`src/rtl/riscv_mem_pkg.sv`:
```
// Shared definitions for the data-side memory port.
// Holds func3 size encodings, MMIO window constants, FSM state encodings and
// the alignment check used by the request decoder.
package riscv_mem_pkg;

   // func3 load/store size encodings (stores use only [1:0])
   localparam logic [2:0] SizeLb  = 3'b000;
   localparam logic [2:0] SizeLh  = 3'b001;
   localparam logic [2:0] SizeLw  = 3'b010;
   localparam logic [2:0] SizeLbu = 3'b100;
   localparam logic [2:0] SizeLhu = 3'b101;

   // MMIO window: req_addr[31:28] tag and offsets within the window
   localparam logic [3:0]  MmioTag        = 4'h8;
   localparam logic [27:0] MmioCycleOff   = 28'h10;
   localparam logic [27:0] MmioInstretOff = 28'h14;
   localparam logic [27:0] MmioClearOff   = 28'h18;

   // FSM state encodings
   localparam logic [1:0] StIdle = 2'd0;
   localparam logic [1:0] StReq  = 2'd1;
   localparam logic [1:0] StResp = 2'd2;
   localparam logic [1:0] StDone = 2'd3;

   // Halves need an even offset, words need offset 0; bytes are always aligned.
   function automatic logic is_misaligned(logic [2:0] size, logic [1:0] off);
      logic mis;
      case (size[1:0])
         2'b01:   mis = off[0];
         2'b10:   mis = (off != 2'b00);
         default: mis = 1'b0;
      endcase
      return mis;
   endfunction

endpackage

```
`src/rtl/dmem_port_if.sv`:
```
// Bus between dmem_port and the multi-cycle data memory.
//   master: request side (valid/mask/addr/wdata out, ready/resp in)
//   slave : memory side
interface dmem_port_if #(
   parameter int unsigned ADDR_W = 14
);
   logic              mem_req_valid;
   logic              mem_req_ready;
   logic [3:0]        mem_we_mask;
   logic [ADDR_W-1:0] mem_addr;
   logic [31:0]       mem_wdata;
   logic              mem_resp_valid;
   logic [31:0]       mem_resp_data;

   modport master (
      output mem_req_valid, mem_we_mask, mem_addr, mem_wdata,
      input  mem_req_ready, mem_resp_valid, mem_resp_data
   );

   modport slave (
      input  mem_req_valid, mem_we_mask, mem_addr, mem_wdata,
      output mem_req_ready, mem_resp_valid, mem_resp_data
   );
endinterface

```
`src/rtl/mem_lane_align.sv`:
```
// Byte-lane steering for the data port (purely combinational).
//   size_i/off_i : func3 size and byte offset of the access
//   wdata_i      : right-aligned store data
//   rword_i      : raw word read back (memory or MMIO)
//   mask_o       : byte write mask for a store
//   wdata_o      : store data replicated across lanes
//   rdata_o      : selected and sign/zero-extended load result
module mem_lane_align
   import riscv_mem_pkg::*;
(
   input  logic [2:0]  size_i,
   input  logic [1:0]  off_i,
   input  logic [31:0] wdata_i,
   input  logic [31:0] rword_i,
   output logic [3:0]  mask_o,
   output logic [31:0] wdata_o,
   output logic [31:0] rdata_o
);

   logic [31:0] shifted;
   logic [7:0]  sel_byte;
   logic [15:0] sel_half;

   assign shifted  = rword_i >> {off_i, 3'b000};
   assign sel_byte = shifted[7:0];
   assign sel_half = off_i[1] ? rword_i[31:16] : rword_i[15:0];

   always_comb begin
      mask_o  = 4'b1111;
      wdata_o = wdata_i;
      case (size_i[1:0])
         2'b00: begin
            mask_o  = 4'b0001 << off_i;
            wdata_o = {4{wdata_i[7:0]}};
         end
         2'b01: begin
            mask_o  = 4'b0011 << off_i;
            wdata_o = {2{wdata_i[15:0]}};
         end
         default: ;
      endcase
   end

   always_comb begin
      rdata_o = rword_i;
      case (size_i)
         SizeLb:  rdata_o = {{24{sel_byte[7]}}, sel_byte};
         SizeLh:  rdata_o = {{16{sel_half[15]}}, sel_half};
         SizeLbu: rdata_o = {24'b0, sel_byte};
         SizeLhu: rdata_o = {16'b0, sel_half};
         default: ;
      endcase
   end

endmodule

```
`src/rtl/dmem_port.sv`:
```
// Data-side load/store responder for the pipeline.
// Decodes the request, runs a 4-state handshake with the data memory, extends
// load data, and serves an MMIO window with free-running cycle/instret counters.
//   clk, reset           : clock, asynchronous active-high reset
//   req_*                : pipeline load/store request
//   retire               : instruction retired (instret increment)
//   stall                : pipeline hold while a memory access is in flight
//   rdata/rdata_valid    : extended load result and its one-cycle strobe
//   misalign             : one-cycle strobe for a rejected misaligned request
//   mem                  : memory bus (master side)
module dmem_port
   import riscv_mem_pkg::*;
#(
   parameter int unsigned ADDR_W   = 14,
   parameter logic [3:0]  MMIO_TAG = MmioTag
) (
   input  logic        clk,
   input  logic        reset,
   input  logic        req_valid,
   input  logic        req_we,
   input  logic [2:0]  req_size,
   input  logic [31:0] req_addr,
   input  logic [31:0] req_wdata,
   input  logic        retire,
   output logic        stall,
   output logic [31:0] rdata,
   output logic        rdata_valid,
   output logic        misalign,
   dmem_port_if.master mem
);

   logic [1:0]        state_q, state_d;
   logic [ADDR_W-1:0] addr_q;
   logic [2:0]        size_q;
   logic [1:0]        off_q;
   logic              we_q;
   logic [3:0]        mask_q;
   logic [31:0]       wdata_q;
   logic [31:0]       rdata_q;
   logic              rdata_valid_q;
   logic              misalign_q;
   logic [31:0]       cycle_q;
   logic [31:0]       instret_q;

   logic        is_idle, live_mis, is_mmio, mem_start, mmio_acc, clr;
   logic [27:0] mmio_off;
   logic [31:0] mmio_word;
   logic [2:0]  al_size;
   logic [1:0]  al_off;
   logic [31:0] al_rword, al_rdata, al_wdata;
   logic [3:0]  al_mask;

   assign is_idle   = (state_q == StIdle);
   assign live_mis  = is_misaligned(req_size, req_addr[1:0]);
   assign is_mmio   = (req_addr[31:28] == MMIO_TAG);
   assign mmio_off  = req_addr[27:0];
   assign mem_start = is_idle & req_valid & ~live_mis & ~is_mmio;
   assign mmio_acc  = is_idle & req_valid & ~live_mis & is_mmio;
   assign clr       = mmio_acc & req_we & (mmio_off == MmioClearOff);

   // MMIO reads are word-granular; the aligner picks the byte/half afterwards
   always_comb begin
      mmio_word = 32'b0;
      if (mmio_off[27:2] == MmioCycleOff[27:2]) begin
         mmio_word = cycle_q;
      end else if (mmio_off[27:2] == MmioInstretOff[27:2]) begin
         mmio_word = instret_q;
      end
   end

   // Aligner sees the live request in IDLE (latch/MMIO) and the held fields otherwise
   assign al_size  = is_idle ? req_size       : size_q;
   assign al_off   = is_idle ? req_addr[1:0]  : off_q;
   assign al_rword = is_idle ? mmio_word      : mem.mem_resp_data;

   mem_lane_align u_align (
      .size_i  (al_size),
      .off_i   (al_off),
      .wdata_i (req_wdata),
      .rword_i (al_rword),
      .mask_o  (al_mask),
      .wdata_o (al_wdata),
      .rdata_o (al_rdata)
   );

   always_comb begin
      state_d = state_q;
      case (state_q)
         StIdle:  if (mem_start) state_d = StReq;
         StReq:   if (mem.mem_req_ready) state_d = we_q ? StDone : StResp;
         StResp:  if (mem.mem_resp_valid) state_d = StDone;
         default: state_d = StIdle;
      endcase
   end

   always_ff @(posedge clk or posedge reset) begin
      if (reset) begin
         state_q       <= StIdle;
         addr_q        <= '0;
         size_q        <= '0;
         off_q         <= '0;
         we_q          <= 1'b0;
         mask_q        <= '0;
         wdata_q       <= '0;
         rdata_q       <= '0;
         rdata_valid_q <= 1'b0;
         misalign_q    <= 1'b0;
         cycle_q       <= '0;
         instret_q     <= '0;
      end else begin
         state_q       <= state_d;
         rdata_valid_q <= 1'b0;
         misalign_q    <= is_idle & req_valid & live_mis;
         // A clear wins over the same cycle's increment
         cycle_q       <= clr ? 32'b0 : cycle_q + 32'd1;
         instret_q     <= clr ? 32'b0 : instret_q + {31'b0, retire};
         if (mem_start) begin
            addr_q  <= req_addr[ADDR_W+1:2];
            size_q  <= req_size;
            off_q   <= req_addr[1:0];
            we_q    <= req_we;
            mask_q  <= req_we ? al_mask : 4'b0000;
            wdata_q <= al_wdata;
         end
         if (mmio_acc & ~req_we) begin
            rdata_q       <= al_rdata;
            rdata_valid_q <= 1'b1;
         end
         if ((state_q == StResp) & mem.mem_resp_valid) begin
            rdata_q       <= al_rdata;
            rdata_valid_q <= 1'b1;
         end
      end
   end

   // Gated by reset so an aborted access releases the pipeline immediately
   assign stall = ~reset & (mem_start | (state_q == StReq) | (state_q == StResp));

   assign mem.mem_req_valid = (state_q == StReq);
   assign mem.mem_we_mask   = mask_q;
   assign mem.mem_addr      = addr_q;
   assign mem.mem_wdata     = wdata_q;

   assign rdata       = rdata_q;
   assign rdata_valid = rdata_valid_q;
   assign misalign    = misalign_q;

endmodule

```
`src/flat_wrapper.sv`:
```
// flat-port wrapper written by rule: the top's interface ports become plain ports
module dmem_port_flat import riscv_mem_pkg::*;
#(
   parameter int unsigned ADDR_W   = 14,
   parameter logic [3:0]  MMIO_TAG = MmioTag
)
  (clk, reset, req_valid, req_we, req_size, req_addr, req_wdata, retire, stall, rdata, rdata_valid, misalign, mem_mem_req_valid, mem_mem_we_mask, mem_mem_addr, mem_mem_wdata, mem_mem_req_ready, mem_mem_resp_valid, mem_mem_resp_data);
  dmem_port_if #(.ADDR_W(ADDR_W)) mem_i ();
  input  logic clk;
  input  logic reset;
  input  logic req_valid;
  input  logic req_we;
  input  logic [2:0] req_size;
  input  logic [31:0] req_addr;
  input  logic [31:0] req_wdata;
  input  logic retire;
  output logic stall;
  output logic [31:0] rdata;
  output logic rdata_valid;
  output logic misalign;
  output wire logic [$bits(mem_i.mem_req_valid)-1:0] mem_mem_req_valid;
  output wire logic [$bits(mem_i.mem_we_mask)-1:0] mem_mem_we_mask;
  output wire logic [$bits(mem_i.mem_addr)-1:0] mem_mem_addr;
  output wire logic [$bits(mem_i.mem_wdata)-1:0] mem_mem_wdata;
  input wire logic [$bits(mem_i.mem_req_ready)-1:0] mem_mem_req_ready;
  input wire logic [$bits(mem_i.mem_resp_valid)-1:0] mem_mem_resp_valid;
  input wire logic [$bits(mem_i.mem_resp_data)-1:0] mem_mem_resp_data;
  assign mem_mem_req_valid = mem_i.mem_req_valid;
  assign mem_mem_we_mask = mem_i.mem_we_mask;
  assign mem_mem_addr = mem_i.mem_addr;
  assign mem_mem_wdata = mem_i.mem_wdata;
  assign mem_i.mem_req_ready = mem_mem_req_ready;
  assign mem_i.mem_resp_valid = mem_mem_resp_valid;
  assign mem_i.mem_resp_data = mem_mem_resp_data;
  dmem_port #(.ADDR_W(ADDR_W), .MMIO_TAG(MMIO_TAG)) u_core (.clk(clk), .reset(reset), .req_valid(req_valid), .req_we(req_we), .req_size(req_size), .req_addr(req_addr), .req_wdata(req_wdata), .retire(retire), .stall(stall), .rdata(rdata), .rdata_valid(rdata_valid), .misalign(misalign), .mem(mem_i));
endmodule
```
`config.mk`:
```
export PLATFORM = ihp-sg13g2
export DESIGN_NAME = dmem_port_flat
export DESIGN_NICKNAME = d
export VERILOG_FILES = /design/src/rtl/riscv_mem_pkg.sv /design/src/rtl/dmem_port_if.sv /design/src/rtl/mem_lane_align.sv /design/src/rtl/dmem_port.sv /design/src/flat_wrapper.sv
export SDC_FILE = /design/constraint.sdc
export NUM_CORES = 1
export LEC_CHECK = 0
export ABC_AREA = 0
export BUFFER_PORTS_ARGS = -buffer_cell sg13g2_buf_2
export CAP_MARGIN = 30
export CORE_UTILIZATION = 61
export CTS_BUF_LIST = sg13g2_buf_4 sg13g2_buf_8
export DETAILED_ROUTE_END_ITERATION = 7
export PLACE_DENSITY = 0.89
export SLEW_MARGIN = 20
export SYNTH_ARGS = -nofsm -noshare
export SYNTH_HDL_FRONTEND = slang
export SYNTH_SLANG_ARGS = --single-unit
```
`constraint.sdc`:
```
create_clock -name clk -period 10.5 [get_ports clk]
set_input_delay 2.1 -clock clk [delete_from_list [all_inputs] [get_ports clk]]
set_output_delay 2.1 -clock clk [all_outputs]
set_load 0.01 [all_outputs]
```
==> out/results.ini, run 1 <==
[status]
status=finished, violations left
violations=max-fanout violations

[worst_setup_path]
critical_path.reg2reg.endpoint=u_core.cycle_q[31]
internal_reg_to_reg_setup_slack_ns=8.22
worstSetupEndpointType=output pin
beginning_of_the_worst_register_to_register_path=u_core.cycle_q[0]
crit_path_top_delay_cell=nand2b_1
timing.critical_path.mode_cell=buf_2
worst_path_largest_cell_delay_ns=0.17
critPathLaunch=req_addr[0]
startpoint_type=input pin
path_max_fanout=6
timing.reg2reg.worst_path_depth=7
crit_chain=buf_2, o21ai_1, mux2_1, and3_1, nand2b_1, a21oi_1, buf_2
timing.critical_path.to=stall
worst-setup-path-type=in2out
cp_data_required_time_ns=8.40
cp_data_arrival_time_ns=2.94

[clock_tree]
htree_levels=5
clock_sinks=156
postCtsSetupBuffers=0
post_cts_hold_buffer_count=0
ctsRootBufferMaster=buf_8
numCtsBuffers=49
cts_tree=built
worst_skew_pair.late_latency_ns=0.30
cts_max_path_buffers=3
clock_transition_at_the_registers_of_the_reported_paths_ns=0.03
number_of_gates_given_a_new_drive_strength_after_cts=0

[min_path]
hold_crit_path_type=reg2reg

[final_layout]
final_net_count=1247
drive_gt1_share_pct=21.43
area.growth.synth_to_final_pct=18.98
fillers=1021
n_antenna_cell=0
utilization_pct=74.69

[power]
vdd_drop_max_v=0.001782
powerDensity_mw_per_mm2=126.3
cellLeakagePower_uw=0.5261

[global_route]
grt_use_total_pct=12.40
antenna_found_initial=0
grt.overflow.total=0
grt_pass1_vias=7317
first_pass_grt_wire_length_um=52960
grt_max_degree=17

[timing]
fin_crit_sh_pct=47.98
max_freq_mhz=198.5
finalHoldViolations=0
setup-tns-final_ns=0
finalSetupViolations=0
drv_fanout=1
maxSlewHeadroom_pct=81.73
unrepaired_setup_endpoints_after_global_routing=false
layout_min_cycle_time_ns=5.038
fin_skew_ns=0.006675
worst-slew-pin-transition_ns=0.4580
report.final.slew_viol_count=0

[logic_synthesis]
synthDistinctLibCells=30
yosys_warnings=1
syn-num-nets=992
synth.largest_area_cell=dfrbpq_1
yosys.area.top_type_share_pct=49.60
yosys.cell_count.top_type=dfrbpq_1
yosys_reg_bits=156
syn_area_mm2=0.01541
avgSynthCellArea_um2=17.39
netlist_top_cells_area=dfrbpq_1 (50%), mux2_1 (12%), nor2_1 (4.1%), a22oi_1 (3.5%), o21ai_1 (3.4%)
synth_cells=886
synth_flop_cell=dfrbpq_1
synth.cells.most_frequent=dfrbpq_1 (156), mux2_1 (105), nor2_1 (87)
share_of_synthesized_area_occupied_by_flip_flops_and_latches_pct=49.60

[run]
maxCapViolCount=0

[detailed_routing]
metal2_length_um=18440
wirelength_um=35240
metal4_length_um=2010
drt_iter0_drcs=604
drt_pre_antenna_iters=5
wire_per_inst_um=30.83
drt.antenna.violating_nets=0
via_per_inst=6.540
dr_total_vias=7475
drcViolationCount=0
detail_route_metal3_wl_um=14780

[placement]
detailed_placement_wirelength_estimate_um=27230
gp_congestion=0.5318
port_buffers=191

[floorplan]
fp.dieH_um=193.9
design.die.area_mm2=0.03761
placementRows=41
floorplan.die.width_um=193.9
tapCellCount=0
floorplan.initialDensity_pct=62.77
floorplan.io_pins=192
floorplan.core_area_mm2=0.02455

stage by stage:
step / instances / hold slack [ns] / setup WS, ns / instance area, µm² / power (µW)
2_1_floorplan: 886 / 0.2791 / 5.393 / 15410 / 1533
3_3_place_gp: 1090 / 0.2719 / 5.524 / 17160 / 1759
3_5_place_dp: 1090 / 0.2784 / 5.492 / 17160 / 1778
4_1_cts: 1143 / 0.2864 / 5.489 / 18330 / 2311
5_1_grt: 1143 / 0.3148 / 5.424 / 18330 / 2408
6_report: 1143 / 0.2872 / 5.462 / 18330 / 2315
power breakdown:
group | internal [µW] | total, µW | switching (µW)
clock | 342 | 523 | 181
sequential | 1050 | 1130 | 73.0
combinational | 310 | 664 | 354
cell families after synthesis:
logic type,after synthesis,synth area share (%)
buffers and inverters,110,5.181
AOI/OAI and AO/OA,155,10.10
xor gates and xnor gates,61,5.747
muxes,105,12.36
DFF,156,49.60
and+or+nand+nor,299,17.00
final cells by class:
| type | count | area [µm²] | share of cell area (%) |
|---|---|---|---|
| Sequential cell | 156 | 7642 | 41.68 |
| Clock inverter | 4 | 21.77 | 0.1188 |
| Multi-Input combinational cell | 620 | 6969 | 38.01 |
| Clock buffer | 49 | 1156 | 6.304 |
| Inverter | 44 | 239.5 | 1.306 |
| Timing Repair Buffer | 270 | 2306 | 12.58 |
layer usage:
| layer | track usage (%) | up-vias | share of wire [%] |
|---|---|---|---|
| Metal1 | - | 3710 | - |
| Metal3 | 17.97 | 280 | 42 |
| Metal2 | 31.97 | 3481 | 52 |
| Metal4 | 1.245 | 4 | 5.7 |
| Metal5 | 0 | - | 0.051 |
registers in the layout (all words and copies together), names as in the netlist:
| name | flops |
|---|---|
| u_core.mem.mem_wdata | 32 |
| u_core.instret_q | 32 |
| u_core.off_q | 2 |
| u_core.size_q | 3 |
| u_core.cycle_q | 32 |
| u_core.state_q | 2 |
| u_core.mem.mem_addr | 14 |
| u_core.rdata_valid | 1 |
| u_core.we_q | 1 |
| u_core.rdata | 32 |
| u_core.misalign | 1 |
| u_core.mem.mem_we_mask | 4 |
worst min-delay path by stage:
stage               cells past startpoint  slack [ns]                        end                      start
detailed placement                      2        0.28  u_core.mem.mem_we_mask[2]  u_core.mem.mem_we_mask[2]
global placement                        2        0.27  u_core.mem.mem_we_mask[2]  u_core.mem.mem_we_mask[2]
CTS                                     2        0.29  u_core.mem.mem_we_mask[2]  u_core.mem.mem_we_mask[2]
global route                            2        0.31  u_core.mem.mem_we_mask[2]  u_core.mem.mem_we_mask[2]
floorplan                               2        0.28                u_core.we_q                u_core.we_q
finish                                  2        0.29  u_core.mem.mem_we_mask[2]  u_core.mem.mem_we_mask[2]
cell usage in the layout (no fill, tap or decap), drive strengths merged:
cell	netlist	layout
buf	66	319
dfrbpq	156	156
mux2	105	105
nor2	87	87
nand2	61	61
o21ai	57	57
a22oi	49	49
inv	44	48
a21oi	36	36
xnor2	31	31
xor2	30	30
nand3	29	29
nor2b	27	27
nand2b	17	17
nand4	13	13
nor4	13	13
nor3	13	13
and2	11	11
or2	9	9
a221oi	9	9
and4	8	8
and3	7	7
a21o	4	4
or3	3	3
or4	1	1
worst max-delay path: cells and delay by family:
family / cells / cell delay [ns]
and+or+nand+nor: 2 / 0.33
buffers and inverters: 2 / 0.17
muxes: 1 / 0.14
AOI/OAI and AO/OA: 2 / 0.20
No activity file was read; power rests on OpenSTA's default activity.
==> run 2: changes to the inputs <==
--- a/config.mk
+++ b/config.mk
@@ -5,13 +5,13 @@
 export SDC_FILE = /design/constraint.sdc
 export NUM_CORES = 1
 export LEC_CHECK = 0
-export ABC_AREA = 0
+export ABC_AREA = 1
 export BUFFER_PORTS_ARGS = -buffer_cell sg13g2_buf_2
 export CAP_MARGIN = 30
-export CORE_UTILIZATION = 61
+export CORE_UTILIZATION = 56
 export CTS_BUF_LIST = sg13g2_buf_4 sg13g2_buf_8
 export DETAILED_ROUTE_END_ITERATION = 7
-export PLACE_DENSITY = 0.89
+export PLACE_DENSITY = 0.83
 export SLEW_MARGIN = 20
 export SYNTH_ARGS = -nofsm -noshare
 export SYNTH_HDL_FRONTEND = slang
==> constraint.sdc (replaced) <==
create_clock -name clk -period 5.2 [get_ports clk]
set_input_delay 1.04 -clock clk [delete_from_list [all_inputs] [get_ports clk]]
set_output_delay 1.04 -clock clk [all_outputs]
set_load 0.01 [all_outputs]
==> out/results.ini, run 2 <==
[worst_setup_path]
path_max_fanout=5  ; was 6
internal_reg_to_reg_setup_slack_ns=2.12  ; was 8.22 ns
cp_data_arrival_time_ns=3.33  ; was 2.94 ns
beginning_of_the_worst_register_to_register_path=u_core.cycle_q[0]  ; unchanged
timing.reg2reg.worst_path_depth=13  ; was 7
critical_path.reg2reg.endpoint=u_core.cycle_q[31]  ; unchanged
cp_data_required_time_ns=5.38  ; was 8.40 ns
timing.critical_path.to=u_core.instret_q[30]  ; was stall
worst-setup-path-type=in2reg  ; was in2out
worstSetupEndpointType=flop  ; was output pin
critPathLaunch=retire  ; was req_addr[0]
startpoint_type=input pin  ; unchanged

[clock_tree]
clock_sinks=156  ; unchanged
worst_skew_pair.late_latency_ns=0.31  ; was 0.30 ns
cts_max_path_buffers=3  ; unchanged
cts_tree=built  ; unchanged
numCtsBuffers=49  ; unchanged
post_cts_hold_buffer_count=0  ; unchanged
number_of_gates_given_a_new_drive_strength_after_cts=0  ; unchanged
ctsRootBufferMaster=buf_8  ; unchanged
clock_transition_at_the_registers_of_the_reported_paths_ns=0.02  ; was 0.03 ns
htree_levels=5  ; unchanged
postCtsSetupBuffers=0  ; unchanged

[final_layout]
final_common_cell=buf_2  ; unchanged
n_antenna_cell=0  ; unchanged
final_net_count=1335  ; was 1247
area.growth.synth_to_final_pct=21.65  ; was 18.98%
drive_gt1_share_pct=20.96  ; was 21.43%
most-common-layout-cells=buf_2 (191), dfrbpq_1 (156), nor2_1 (147)  ; was buf_2 (191), dfrbpq_1 (156), mux2_1 (105)
layout.cells.non_filler=1231  ; was 1143

[logic_synthesis]
synth_flop_cell=dfrbpq_1  ; unchanged
synthDistinctLibCells=29  ; was 30
syn-num-nets=1058  ; was 992
share_of_synthesized_area_occupied_by_flip_flops_and_latches_pct=52.44  ; was 49.60%
synth.cells.most_frequent=dfrbpq_1 (156), nor2_1 (147), inv_1 (123)  ; was dfrbpq_1 (156), mux2_1 (105), nor2_1 (87)
yosys.area.top_type_share_pct=52.44  ; was 49.60%
synth_cells=952  ; was 886
synth.largest_area_cell=dfrbpq_1  ; unchanged
yosys.cell_count.top_type=dfrbpq_1  ; unchanged
yosys_warnings=1  ; unchanged
netlist_top_cells_area=dfrbpq_1 (52%), nor2_1 (7.3%), a21oi_1 (5.0%), inv_1 (4.6%), o21ai_1 (4.4%)  ; was dfrbpq_1 (50%), mux2_1 (12%), nor2_1 (4.1%), a22oi_1 (3.5%), o21ai_1 (3.4%)
yosys_reg_bits=156  ; unchanged
avgSynthCellArea_um2=15.31  ; was 17.39 µm²
syn_area_mm2=0.01458  ; was 0.01541 mm²

[floorplan]
floorplan.initialDensity_pct=57.09  ; was 62.77%
placementRows=42  ; was 41
design.die.area_mm2=0.03855  ; was 0.03761 mm²
fp.dieH_um=196.3  ; was 193.9 µm
floorplan.die.width_um=196.3  ; was 193.9 µm
floorplan.core_area_mm2=0.02553  ; was 0.02455 mm²
floorplan.io_pins=192  ; unchanged
tapCellCount=0  ; unchanged

[global_route]
grt_use_total_pct=11.54  ; was 12.40%
grt_max_degree=17  ; unchanged
first_pass_grt_wire_length_um=50970  ; was 52960 µm
grt.overflow.total=0  ; unchanged
antenna_found_initial=0  ; unchanged
grt_pass1_vias=7439  ; was 7317

[detailed_routing]
via_per_inst=6.120  ; was 6.540
wire_per_inst_um=27.34  ; was 30.83 µm
wirelength_um=33650  ; was 35240 µm
drt_pre_antenna_iters=4  ; was 5
dr_total_vias=7534  ; was 7475
drt.antenna.violating_nets=0  ; unchanged
drcViolationCount=0  ; unchanged
drt_iter0_drcs=442  ; was 604

[power]
powerDensity_mw_per_mm2=262.2  ; was 126.3 mW/mm²
power_frac_clock_pct=22.7  ; was 22.6%
power_frac_seq_pct=47.7  ; was 48.7%
cell_internal_pwr_uw=3321  ; was 1707 µW
vdd_drop_max_v=0.004499  ; was 0.001782 V
switching_share_pct=28.56  ; was 26.25%
cellLeakagePower_uw=0.6025  ; was 0.5261 µW
p_switching_uw=1328  ; was 607.7 µW
combPwrFrac_pct=29.5  ; was 28.7%

[timing]
fin_crit_sh_pct=60.44
layout_min_cycle_time_ns=3.143
unrepaired_setup_endpoints_after_global_routing=false  ; unchanged
maxSlewHeadroom_pct=85.27  ; was 81.73%
finalSetupViolations=0  ; unchanged
setup-tns-final_ns=0  ; unchanged
max_freq_mhz=318.2
finalHoldViolations=0  ; unchanged
fin_skew_ns=0.005666  ; was 0.006675 ns
report.final.slew_viol_count=0  ; unchanged
drv_fanout=1  ; unchanged
worst-slew-pin-transition_ns=0.3692  ; was 0.4580 ns

[placement]
detailed_placement_wirelength_estimate_um=26680  ; was 27230 µm
post-place-cells=1178  ; was 1090
gp_congestion=0.5276  ; was 0.5318
port_buffers=191  ; unchanged

[status]
violations=max-fanout violations  ; unchanged
status=finished, violations left  ; unchanged

[min_path]
hold_crit_path_type=reg2reg  ; unchanged

[run]
maxCapViolCount=0  ; unchanged

==> run 2: power by group through the flow <==
stage / sequential, µW / combinational (µW) / clock, µW
finish: 2220 / 1370 / 1060
global route: 2250 / 1520 / 1110
CTS: 2220 / 1370 / 1060
detailed placement: 2230 / 1360 / 0
global placement: 2220 / 1330 / 0
floorplan: 2270 / 756 / 0
==> run 2: metal layers <==
| layer | vias up | routed length (µm) | GRT usage [%] |
|---|---|---|---|
| Metal2 | 3430 | 17650 | 29.71 |
| Metal4 | 2 | 1547 | 0.4147 |
| Metal3 | 219 | 14450 | 17.45 |
| Metal5 | - | 4 | 0 |
| Metal1 | 3883 | - | - |
==> run 2: worst min-delay path by stage <==
stage                     slack, ns  depth (start not counted)                        to                startpoint
after CTS                      0.30                          2           u_core.rdata[2]           u_core.rdata[2]
after detailed placement       0.28                          2  u_core.mem.mem_wdata[26]  u_core.mem.mem_wdata[26]
after floorplan                0.27                          2        u_core.cycle_q[29]        u_core.cycle_q[29]
after global routing           0.31                          2           u_core.rdata[2]           u_core.rdata[2]
after global placement         0.28                          2  u_core.mem.mem_wdata[24]  u_core.mem.mem_wdata[24]
final                          0.29                          2           u_core.rdata[2]           u_core.rdata[2]
==> run 2: cells by family (layout without fill, tap and decap cells) <==
kind of cell              Yosys count  after routing  synth area share (%)
AOI/OAI and AO/OA                 215            215                 14.99
xor gates and xnor gates            1              1               0.09960
buffers and inverters             172            451                 7.096
DFF                               156            156                 52.44
muxes                              26             26                 3.237
and+or+nand+nor                   382            382                 22.14
==> run 2: final cells by class <==
type                       count  area [µm²]
clock buffer                  49        1156
clock inverter                 4       21.77
fill                        1212        7798
timing repair buffer         275        2342
multi-input combinational    624        5899
sequential                   156        7642
inverter                     123       669.5
==> run 2: worst max-delay path, cell delays in order <==
cell and delay [ns]:
buf_2 0.07, nand2_2 0.05, nor2b_2 0.10, nand2_2 0.07, nor2b_2 0.10, nand2_2 0.07
nor2b_2 0.08, nand2_2 0.07, nor2b_2 0.08, nand4_1 0.21, nor3_2 0.17, nand4_1 0.21
nor3_2 0.17, nand4_1 0.24, nor3_2 0.25, nand3_1 0.17, nand2_1 0.06, nand2_1 0.05
nor2_1 0.05
==> run 2: per-stage QoR <==
stage	cell area, µm²	util [%]	hold slack [ns]	setup WS, ns	power [µW]
detailed placement	16550	64.84	0.2827	1.842	3587
finish	17730	69.45	0.2913	2.057	4649
global placement	16550	64.84	0.2780	1.957	3549
global route	17730	69.45	0.3086	1.784	4879
CTS	17730	69.45	0.2954	2.075	4654
floorplan	14580	-	0.2708	1.296	3027
